### config.mk
export PLATFORM = ihp-sg13g2
export DESIGN_NAME = button_select_ctrl
export DESIGN_NICKNAME = d
export VERILOG_FILES = /design/src/rtl/button_select_pkg.sv /design/src/rtl/debounce_sync.sv /design/src/rtl/button_select_ctrl.sv
export SDC_FILE = /design/constraint.sdc
export NUM_CORES = 1
export LEC_CHECK = 0
export ABC_CLOCK_PERIOD_IN_PS = 3300
export BUFFER_PORTS_ARGS = -buffer_cell sg13g2_buf_2
export CAP_MARGIN = 10
export CORE_MARGIN = 17
export CORE_UTILIZATION = 60
export CTS_CLUSTER_SIZE = 4
export DETAILED_ROUTE_END_ITERATION = 7
export PLACE_DENSITY = 0.91
export SYNTH_ARGS = -nofsm -noshare
export SYNTH_HDL_FRONTEND = slang
export SYNTH_HIERARCHICAL = 1
export SYNTH_SLANG_ARGS = --single-unit
### constraint.sdc
create_clock -name clk_48 -period 3.3 [get_ports clk_48]
set_input_delay 0.66 -clock clk_48 [delete_from_list [all_inputs] [get_ports clk_48]]
set_output_delay 0.66 -clock clk_48 [all_outputs]
set_load 0.005 [all_outputs]
### src/rtl/button_select_pkg.sv
// Shared constants and helpers for the front-panel selection controller.
// Holds the default parameter values used by button_select_ctrl, the step
// direction enum, and the field-index width helper used to size the index
// ports (focus, update_field and the index part of the button code).
package button_select_pkg;

  localparam int N_FIELDS_DEFAULT = 4;
  localparam int VAL_W_DEFAULT    = 3;
  localparam int DEBOUNCE_DEFAULT = 480;

  // Field 0 lives in the LSBs: field0=4, field1=1, field2=2, field3=0.
  localparam logic [11:0] RESET_VALS_DEFAULT = {3'd0, 3'd2, 3'd1, 3'd4};

  typedef enum logic [1:0] {
    STEP_NONE,
    STEP_INC,
    STEP_DEC
  } step_dir_e;

  // Width of a field index; never narrower than one bit.
  function automatic int field_idx_width(input int n_fields);
    return (n_fields <= 2) ? 1 : $clog2(n_fields);
  endfunction

endpackage

### src/rtl/debounce_sync.sv
// Two-flop synchroniser followed by a stability debouncer.
// A new synchronised value becomes the candidate and restarts the counter;
// once the candidate has been held for CYCLES cycles and differs from the
// accepted value, it is accepted and a one-cycle commit pulse is raised.
//
// Ports:
//   clk_48   in   system clock
//   reset_n  in   asynchronous active-low reset (clears every register)
//   raw_in   in   [W] raw asynchronous input
//   stable   out  [W] debounced, accepted value
//   commit   out  one-cycle pulse in the cycle stable takes a new value
module debounce_sync #(
  parameter int W      = 1,
  parameter int CYCLES = 480
) (
  input  logic         clk_48,
  input  logic         reset_n,
  input  logic [W-1:0] raw_in,
  output logic [W-1:0] stable,
  output logic         commit
);

  localparam int              CNT_W    = $clog2(CYCLES);
  localparam logic [CNT_W-1:0] CNT_LAST = CNT_W'(CYCLES - 1);

  logic [W-1:0]     sync_q1;
  logic [W-1:0]     sync_q2;
  logic [W-1:0]     candidate;
  logic [CNT_W-1:0] counter;

  // The counter parks at CNT_LAST so a held value commits exactly once;
  // only a change of the synchronised input restarts it.
  always_ff @(posedge clk_48 or negedge reset_n) begin
    if (!reset_n) begin
      sync_q1   <= '0;
      sync_q2   <= '0;
      candidate <= '0;
      stable    <= '0;
      counter   <= '0;
      commit    <= 1'b0;
    end else begin
      sync_q1 <= raw_in;
      sync_q2 <= sync_q1;
      commit  <= 1'b0;
      if (sync_q2 != candidate) begin
        candidate <= sync_q2;
        counter   <= '0;
      end else if (counter != CNT_LAST) begin
        counter <= counter + CNT_W'(1);
      end else if (candidate != stable) begin
        stable <= candidate;
        commit <= 1'b1;
      end
    end
  end

endmodule

### src/rtl/button_select_ctrl.sv
// Front-panel selection controller. Turns debounced button codes and
// up/down step buttons into N_FIELDS selection values feeding the filter
// coefficient muxes, with an update strobe for coefficient reload.
//
// Ports:
//   clk_48        in   system clock
//   reset_n       in   asynchronous active-low reset
//   code_in       in   [CODE_W] raw button code {field index, value}
//   step_up       in   raw increment button, active-high
//   step_down     in   raw decrement button, active-high
//   field_vals    out  [N_FIELDS*VAL_W] field i at [i*VAL_W +: VAL_W]
//   focus         out  [IDX_W] field last written by a button code
//   update        out  one-cycle pulse when a field value changes
//   update_field  out  [IDX_W] changed field, valid while update is high
module button_select_ctrl
  import button_select_pkg::*;
#(
  parameter int                          N_FIELDS   = N_FIELDS_DEFAULT,
  parameter int                          VAL_W      = VAL_W_DEFAULT,
  parameter int                          DEBOUNCE   = DEBOUNCE_DEFAULT,
  parameter int                          WRAP       = 0,
  parameter logic [N_FIELDS*VAL_W-1:0]   RESET_VALS = RESET_VALS_DEFAULT,
  localparam int                         IDX_W      = field_idx_width(N_FIELDS),
  localparam int                         CODE_W     = IDX_W + VAL_W
) (
  input  logic                        clk_48,
  input  logic                        reset_n,
  input  logic [CODE_W-1:0]           code_in,
  input  logic                        step_up,
  input  logic                        step_down,
  output logic [N_FIELDS*VAL_W-1:0]   field_vals,
  output logic [IDX_W-1:0]            focus,
  output logic                        update,
  output logic [IDX_W-1:0]            update_field
);

  logic [CODE_W-1:0] code_stable;
  logic              code_commit;
  logic              up_stable;
  logic              up_commit;
  logic              dn_stable;
  logic              dn_commit;

  debounce_sync #(.W(CODE_W), .CYCLES(DEBOUNCE)) u_code_db (
    .clk_48  (clk_48),
    .reset_n (reset_n),
    .raw_in  (code_in),
    .stable  (code_stable),
    .commit  (code_commit)
  );

  debounce_sync #(.W(1), .CYCLES(DEBOUNCE)) u_up_db (
    .clk_48  (clk_48),
    .reset_n (reset_n),
    .raw_in  (step_up),
    .stable  (up_stable),
    .commit  (up_commit)
  );

  debounce_sync #(.W(1), .CYCLES(DEBOUNCE)) u_dn_db (
    .clk_48  (clk_48),
    .reset_n (reset_n),
    .raw_in  (step_down),
    .stable  (dn_stable),
    .commit  (dn_commit)
  );

  logic [IDX_W-1:0] code_idx;
  logic [VAL_W-1:0] code_val;
  logic             code_valid;
  logic [VAL_W-1:0] code_old;
  logic [VAL_W-1:0] focus_val;
  logic [VAL_W-1:0] step_val;
  step_dir_e        step_dir;

  assign code_idx  = code_stable[CODE_W-1:VAL_W];
  assign code_val  = code_stable[VAL_W-1:0];
  // Widened by one bit so the compare stays meaningful for any N_FIELDS.
  assign code_valid = ({1'b0, code_idx} < (IDX_W + 1)'(N_FIELDS));
  assign code_old  = field_vals[code_idx*VAL_W +: VAL_W];
  assign focus_val = field_vals[focus*VAL_W +: VAL_W];

  // A step only happens on a debounced rising edge; commits of both
  // buttons in the same cycle cancel each other.
  always_comb begin
    step_dir = STEP_NONE;
    if (up_commit && !dn_commit && up_stable) begin
      step_dir = STEP_INC;
    end else if (dn_commit && !up_commit && dn_stable) begin
      step_dir = STEP_DEC;
    end
  end

  // Saturating or wrapping step of the focused field.
  always_comb begin
    step_val = focus_val;
    case (step_dir)
      STEP_INC: begin
        if ((focus_val != '1) || (WRAP != 0)) begin
          step_val = focus_val + VAL_W'(1);
        end
      end
      STEP_DEC: begin
        if ((focus_val != '0) || (WRAP != 0)) begin
          step_val = focus_val - VAL_W'(1);
        end
      end
      default: ;
    endcase
  end

  // A code commit takes priority and discards any step in the same cycle.
  // update only fires on a real value change, so focus can move silently.
  always_ff @(posedge clk_48 or negedge reset_n) begin
    if (!reset_n) begin
      field_vals   <= RESET_VALS;
      focus        <= '0;
      update       <= 1'b0;
      update_field <= '0;
    end else begin
      update <= 1'b0;
      if (code_commit) begin
        if (code_valid) begin
          focus <= code_idx;
          if (code_old != code_val) begin
            field_vals[code_idx*VAL_W +: VAL_W] <= code_val;
            update                              <= 1'b1;
            update_field                        <= code_idx;
          end
        end
      end else if ((step_dir != STEP_NONE) && (step_val != focus_val)) begin
        field_vals[focus*VAL_W +: VAL_W] <= step_val;
        update                           <= 1'b1;
        update_field                     <= focus;
      end
    end
  end

endmodule

## After elaboration in Yosys (flattened, before gate mapping)

Cells that the tools add are included.

- Input port bits: 9
- Memories: 0
- Latch bits: 0
- Bits in writable memories: 0
- Output and inout port bits: 17
- ROM bits: 0
- Word-level logic and storage cells: 106
- Flip-flop bits (word level): 75

- Equality and inequality tests: 15
- Shift-type cells: 6
- $add $sub $neg: 7
- $mul: 2
- Mux-type cells: 31
- Divide/modulo/power cells: 0
- Magnitude comparators: 0
- Reductions and logical operators: 17
- Bitwise gates (word level): 6

Operator list:

| operator | count |
|---|---|
| negator 4 -> 34 bit | 2 |
| variable shift 3 x 34 -> 12 bit, first input constant | 2 |
| indexed part select 3 x 34 -> 12 bit | 2 |
| 2-to-1 mux 9 bit | 6 |
| 2-to-1 mux 12 bit | 3 |
| adder 9 x 1 -> 9 bit, second input constant | 3 |
| inequality test 9 bit, second input constant | 3 |
| bitwise mux 12 bit | 2 |
| indexed part select 12 x 5 -> 3 bit | 2 |
| 2-to-1 mux 1 bit | 12 |
| 2-to-1 mux 2 bit | 5 |
| inequality test 5 bit | 2 |
| nonzero test 2 bit | 5 |
| AND reduction 3 bit | 3 |
| multiplier 2 x 2 -> 4 bit, second input constant | 2 |
| 2-to-1 mux 3 bit | 2 |
| inequality test 3 bit | 2 |
| NOT 1 bit | 6 |
| case mux 3 bit (2 select lines) | 1 |
| logical AND 1 bit | 5 |
| inequality test 1 bit | 4 |
| adder 3 x 1 -> 3 bit, second input constant | 1 |
| inequality test 3 bit, second input constant | 1 |
| nonzero test 3 bit | 1 |
| 6 further kinds | 7 |

## Depth between registers and ports, before layout

- Depth in word-level cells: 11
- Depth in mapped cells: 9
- Depth with buffers taken out: 7

## By module

The synthesis kept the hierarchy.

By module, submodules not included:

| module | cells an instance | area each (µm²) | times used | sequential area each (µm²) |
|---|---|---|---|---|
| debounce_sync at u_dn_db ... | 61 | 1128.6 | 2 | 685.8 |
| button_select_ctrl | 134 | 2227.8 | 1 | 832.8 |
| debounce_sync at u_code_db | 97 | 2173.7 | 1 | 1469.7 |

## Worst setup path before layout

Ideal clock, no wire load.

- Path type: register to register
- Start point: reg focus[0]
- End point: reg update_field[0]
- Stages on the path, launching flop included: 9
- Path slack: 1910 ps
- Arrival: 1268 ps
- Clock period less this slack: 1390 ps
- Path buffers: 3
- Data required time: 3178 ps
- Library setup time: 122 ps
- Cell sequence: dfrbpq_1 > buf_16 > mux4_1 > nor4_1 > a221oi_1 > o21ai_1 > buf_4 > buf_8 > mux2_1

- Longest elaborated chain between the ends: 9
- Elaborated cells between the ends (all ways): 15
- Classes of those cells: add/sub: 2; mul: 1; eq/ne: 2; shift: 1; mux: 5; reduce/logical: 4

RTL lines:

| item | line | source |
|---|---|---|
| start: declaration | button_select_ctrl.sv:32 | `output logic [IDX_W-1:0] focus,` |
| start signal: assignment | button_select_ctrl.sv:124 | `focus <= code_idx;` |
| multiplier 2 x 2 -> 4 bit | button_select_ctrl.sv:81 | `assign focus_val = field_vals[focus*VAL_W +: VAL_W];` |
| indexed part select 12 x 5 -> 3 bit | button_select_ctrl.sv:81 |  |
| subtractor 3 x 1 -> 3 bit, or another cell as far along | button_select_ctrl.sv:105 | `step_val = focus_val - VAL_W'(1);` |
| 2-to-1 mux 3 bit, on equally long branches | button_select_ctrl.sv:104, button_select_ctrl.sv:99 |  |
| case mux 3 bit (2 select lines) | button_select_ctrl.sv:97 | `case (step_dir)` |
| inequality test 3 bit | button_select_ctrl.sv:131 | `end else if ((step_dir != STEP_NONE) && (step_val != focus_val)) begin` |
| logical AND 1 bit | button_select_ctrl.sv:131 |  |
| nonzero test 2 bit (no source line) | n/a |  |
| AND reduction 2 bit (no source line) | n/a |  |
| end signal: assignment | button_select_ctrl.sv:128 | `update_field <= code_idx;` |
| end signal: assignment | button_select_ctrl.sv:134 | `update_field <= focus;` |
| end: declaration | button_select_ctrl.sv:34 | `output logic [IDX_W-1:0] update_field` |

Several ways; a longest one is shown, not always the timed one. The select of a mux whose other input is x is not followed.
A chain may end at the register's enable or synchronous reset.

## Final worst setup path

- Start point: reg focus[0]
- End point: reg field_vals[7]

- Longest elaborated chain between the ends: 9
- Elaborated cells between the ends (all ways): 19
- Classes of those cells: add/sub: 3; mul: 1; eq/ne: 2; shift: 3; mux: 6; reduce/logical: 4

RTL lines:

| item | line | source |
|---|---|---|
| multiplier 2 x 2 -> 4 bit (*) | button_select_ctrl.sv:81, button_select_ctrl.sv:132 |  |
| indexed part select 12 x 5 -> 3 bit | button_select_ctrl.sv:81 |  |
| subtractor 3 x 1 -> 3 bit, or another cell as far along | button_select_ctrl.sv:105 |  |
| 2-to-1 mux 3 bit, on equally long branches | button_select_ctrl.sv:104, button_select_ctrl.sv:99 |  |
| case mux 3 bit (2 select lines) | button_select_ctrl.sv:97 |  |
| indexed part select 3 x 34 -> 12 bit / inequality test 3 bit (equally long branches) | button_select_ctrl.sv:132, button_select_ctrl.sv:131 |  |
| bitwise mux 12 bit / logical AND 1 bit (equally long branches) | button_select_ctrl.sv:132, button_select_ctrl.sv:131 |  |
| 2-to-1 mux 12 bit / nonzero test 2 bit (equally long branches) | n/a |  |
| 2-to-1 mux 12 bit / AND reduction 2 bit (equally long branches) | n/a |  |
| end signal: indexed assignment | button_select_ctrl.sv:126 | `field_vals[code_idx*VAL_W +: VAL_W] <= code_val;` |
| end signal: indexed assignment | button_select_ctrl.sv:132 | `field_vals[focus*VAL_W +: VAL_W] <= step_val;` |
| end: declaration | button_select_ctrl.sv:31 | `output logic [N_FIELDS*VAL_W-1:0] field_vals,` |

Every way passes the cells marked *; elsewhere a longest branch is shown, timed or not. The select of a mux whose other input is x is not followed.

==> metrics.md <==
| Metric | Value |
|---|---|
| Status | `finished, violations left` |
| Failing checks | `max-fanout violations` |
| H-tree Lvls | `4` |
| Initial antenna violation count | `0` |
| CP Data Arrival Time | `2.10 ns` |
| Syn nets | `362` |
| Final min period | `1.903 ns` |
| # port buffers | `25` |
| Final period utilization | `0.5767` |
| Max-cap violations | `0` |
| Worst reg2reg startpoint | `focus[0]$_DFFE_PN0P_` |
| Most common cell after layout, fill and taps aside | `dfrbpq_1` |
| Final slew viol count | `0` |
| Core footprint | `0.01068 mm^2` |
| Final hold vios | `0` |
| Resize count post-CTS | `0` |
| Antenna viol nets, final | `0` |
| Clk sink count | `75` |
| Overflow after GRT | `0` |
| TritonCTS clock tree | `built` |
| Metal3 WL | `3945 um` |
| Ratio of cells with drive above 1 in the final layout | `0.1207` |
| Worst Hold Endpoint | `u_code_db/sync_q2[2]$_DFF_PN0_` |
| Tap cells | `0` |
| Row count | `27` |
| # Post-CTS Setup Buffers | `0` |
| Register Area | `0.003674 mm^2` |
| Final WL | `10030 um` |
| Critical path data required time | `3.50 ns` |
| Num CTS Buffers | `17` |
| Max-fanout violation count | `1` |
| Sequential-to-total area share from yosys stat | `0.5518` |
| Vias in the first global route | `2730` |
| Crit. End Element | `flop` |
| RSZ-0062 raised after global routing | `no` |
| First-pass detailed-route iteration total | `4` |
| Placed cell area | `0.006811 mm^2` |
| Die Ht | `139.3 um` |
| Crit path max fanout | `8` |
| Die width | `139.3 um` |
| R2R Setup Slk | `1.40 ns` |
| Fill cells | `469` |
| CTS Hold Bufs | `0` |
| Clock root buffer | `buf_4` |
| Hold Path Class | `flop to flop` |
| Startpoint types | `flop` |
| Initial core utilization | `0.6235` |
| Multi-input gate area | `0.002669 mm^2` |
| Area Growth Syn to Fin | `8.583%` |
| CTS clk-pin slew, worst paths | `0.04 ns` |
| Hold Path Origin | `u_code_db/sync_q1[2]$_DFF_PN0_` |
| R2r worst-path depth | `9` |
| Mapped Cells | `353` |
| Finished Cell Area | `0.007230 mm^2` |
| Clock insertion delay at the later pin of the skew report | `0.34 ns` |
| Fin Setup TNS | `0 ns` |
| Antenna cells | `0` |
| Yosys warning total | `6` |
| PwrDens | `262.9 mW/mm^2` |
| Number of placed instances, taps included | `384` |
| Net count, final | `412` |
| Fmax | `525.5 MHz` |
| DRC | `0` |
| Static leakage | `261.1 nW` |
| Vias/cell | `6.712` |
| Wire length on Metal4 | `549 um` |
| Mapped cell area | `0.006659 mm^2` |
| Synth Flop Type | `dfrbpq_1` |
| Gr usage total | `0.07548` |
| Gpl congestion | `0.4729` |
| Relative slew slack | `0.8539` |
| Fin cells | `406` |
| Routed via count | `2725` |
| Util after Layout | `0.6770` |
| Actual slew at the worst max-slew pin | `0.3662 ns` |
| Wire length on Metal2 | `5520 um` |
| Average cell area after synthesis | `18.86 um^2` |
| Die Area | `0.01942 mm^2` |
| CTS max path bufs | `2` |
| Setup violations, final | `0` |
| First-pass GRT wire length | `16680 um` |
| Starting DRC count in detailed routing | `204` |
| Worst VDD drop | `2.203 mV` |
| Setup Skew | `0.007477 ns` |
| Hold_ws | `0.1940 ns` |
| Avg WL per Cell | `24.71 um` |
| Post-synth cell types | `32` |
| Pin count of the biggest net entering global routing | `17` |
| Commonest cells after routing, fill and taps aside | `dfrbpq_1, nor2_1, o21ai_1` |
| Detailed placement HPWL | `7666 um` |
| Hold Crit Depth | `0` |
| Critical path start-end classification | `flop to flop` |
| Reg-to-Reg End | `field_vals[7]$_DFFE_PN1P_` |
| Flops & latches, synth | `75` |
| IO Pins | `26` |
## cells by family (layout without fill, tap and decap cells)
family                    Yosys count  in the layout  synth area share
xor gates and xnor gates           25             25           0.05450
DFF                                75             75            0.5518
and+or+nand+nor                   148            148            0.2016
AOI/OAI and AO/OA                  61             61           0.09124
buffers and inverters              31             84           0.04741
muxes                              13             13           0.05341
## through the flow
step | power (mW) | setup slack [ns]
floorplan | 1.286 | 1.910
global placement | 1.305 | 1.519
detailed placement | 1.309 | 1.432
CTS | 1.909 | 1.414
global route | 1.955 | 1.257
finish | 1.901 | 1.397
## synthesized netlist by cell type, types with 3 or more instances
library cell	count	area, um^2
dfrbpq_1	75	3674
nor2_1	35	254.0
o21ai_1	30	272.2
nand2_1	28	203.2
nor3_1	22	199.6
a21oi_1	16	145.2
inv_1	15	81.65
nand3_1	13	117.9
xnor2_1	13	188.7
xor2_1	12	174.2
buf_1	8	58.06
nand2b_1	8	72.58
a221oi_1	7	101.6
a22oi_1	7	75.94
mux2_1	7	127.0
nand3b_1	7	88.91
mux4_1	6	228.6
nand4_1	6	65.32
and2_1	5	45.36
nor2b_1	5	45.36
nor4_1	5	54.43
or2_2	4	43.55
and3_1	3	38.10
buf_4	3	43.55
## routing by layer
layer   GRT usage  vias to the layer above  share of wire
Metal4   0.003114                        2          0.055
Metal5          0                        -         0.0016
Metal1          -                     1411              -
Metal2     0.2050                     1214           0.55
Metal3     0.1065                       98           0.39
## worst max-delay path, stage by stage (launching register included)
cell	delay [ns]
dfrbpq_1	0.20
buf_1	0.20
mux4_1	0.36
nor4_1	0.18
a221oi_1	0.07
o21ai_1	0.19
buf_1	0.20
buf_1	0.16
inv_1	0.09
a22oi_1	0.10
## registers in the layout, summed over array words and instances, names as in the netlist, 2 cells and up
signal and cells:
field_vals 12, u_code_db/sync_q2 5, u_code_db/candidate 5, u_code_db/counter 9
u_up_db/counter 9, u_dn_db/counter 9, focus 2, update_field 2
u_code_db/stable 5, u_code_db/sync_q1 5
## worst max-delay path by stage
stage	startpoint	to	slack, ns	cells after the start
final	focus[0]$_DFFE_PN0P_	field_vals[7]$_DFFE_PN1P_	1.40	9
after global routing	focus[0]$_DFFE_PN0P_	field_vals[7]$_DFFE_PN1P_	1.26	9
after CTS	focus[0]$_DFFE_PN0P_	field_vals[7]$_DFFE_PN1P_	1.41	9
after detailed placement	focus[0]$_DFFE_PN0P_	field_vals[7]$_DFFE_PN1P_	1.43	9
after global placement	focus[0]$_DFFE_PN0P_	update_field[0]$_DFFE_PN0P_	1.52	8
after floorplan	focus[0]$_DFFE_PN0P_	update_field[0]$_DFFE_PN0P_	1.91	8
## report_power, final
group	internal [mW]	switching, mW
combinational	0.0136	0.0230
sequential	1.25	0.0142
clock	0.370	0.234
## cell type report
cell class / count / share of cell area
multi-input combinational: 247 / 0.3691
clock inverter: 5 / 0.003764
inverter: 15 / 0.01129
clock buffer: 17 / 0.05420
sequential: 75 / 0.5082
timing repair buffer: 47 / 0.05345
Power figures use the tool's default switching activity.
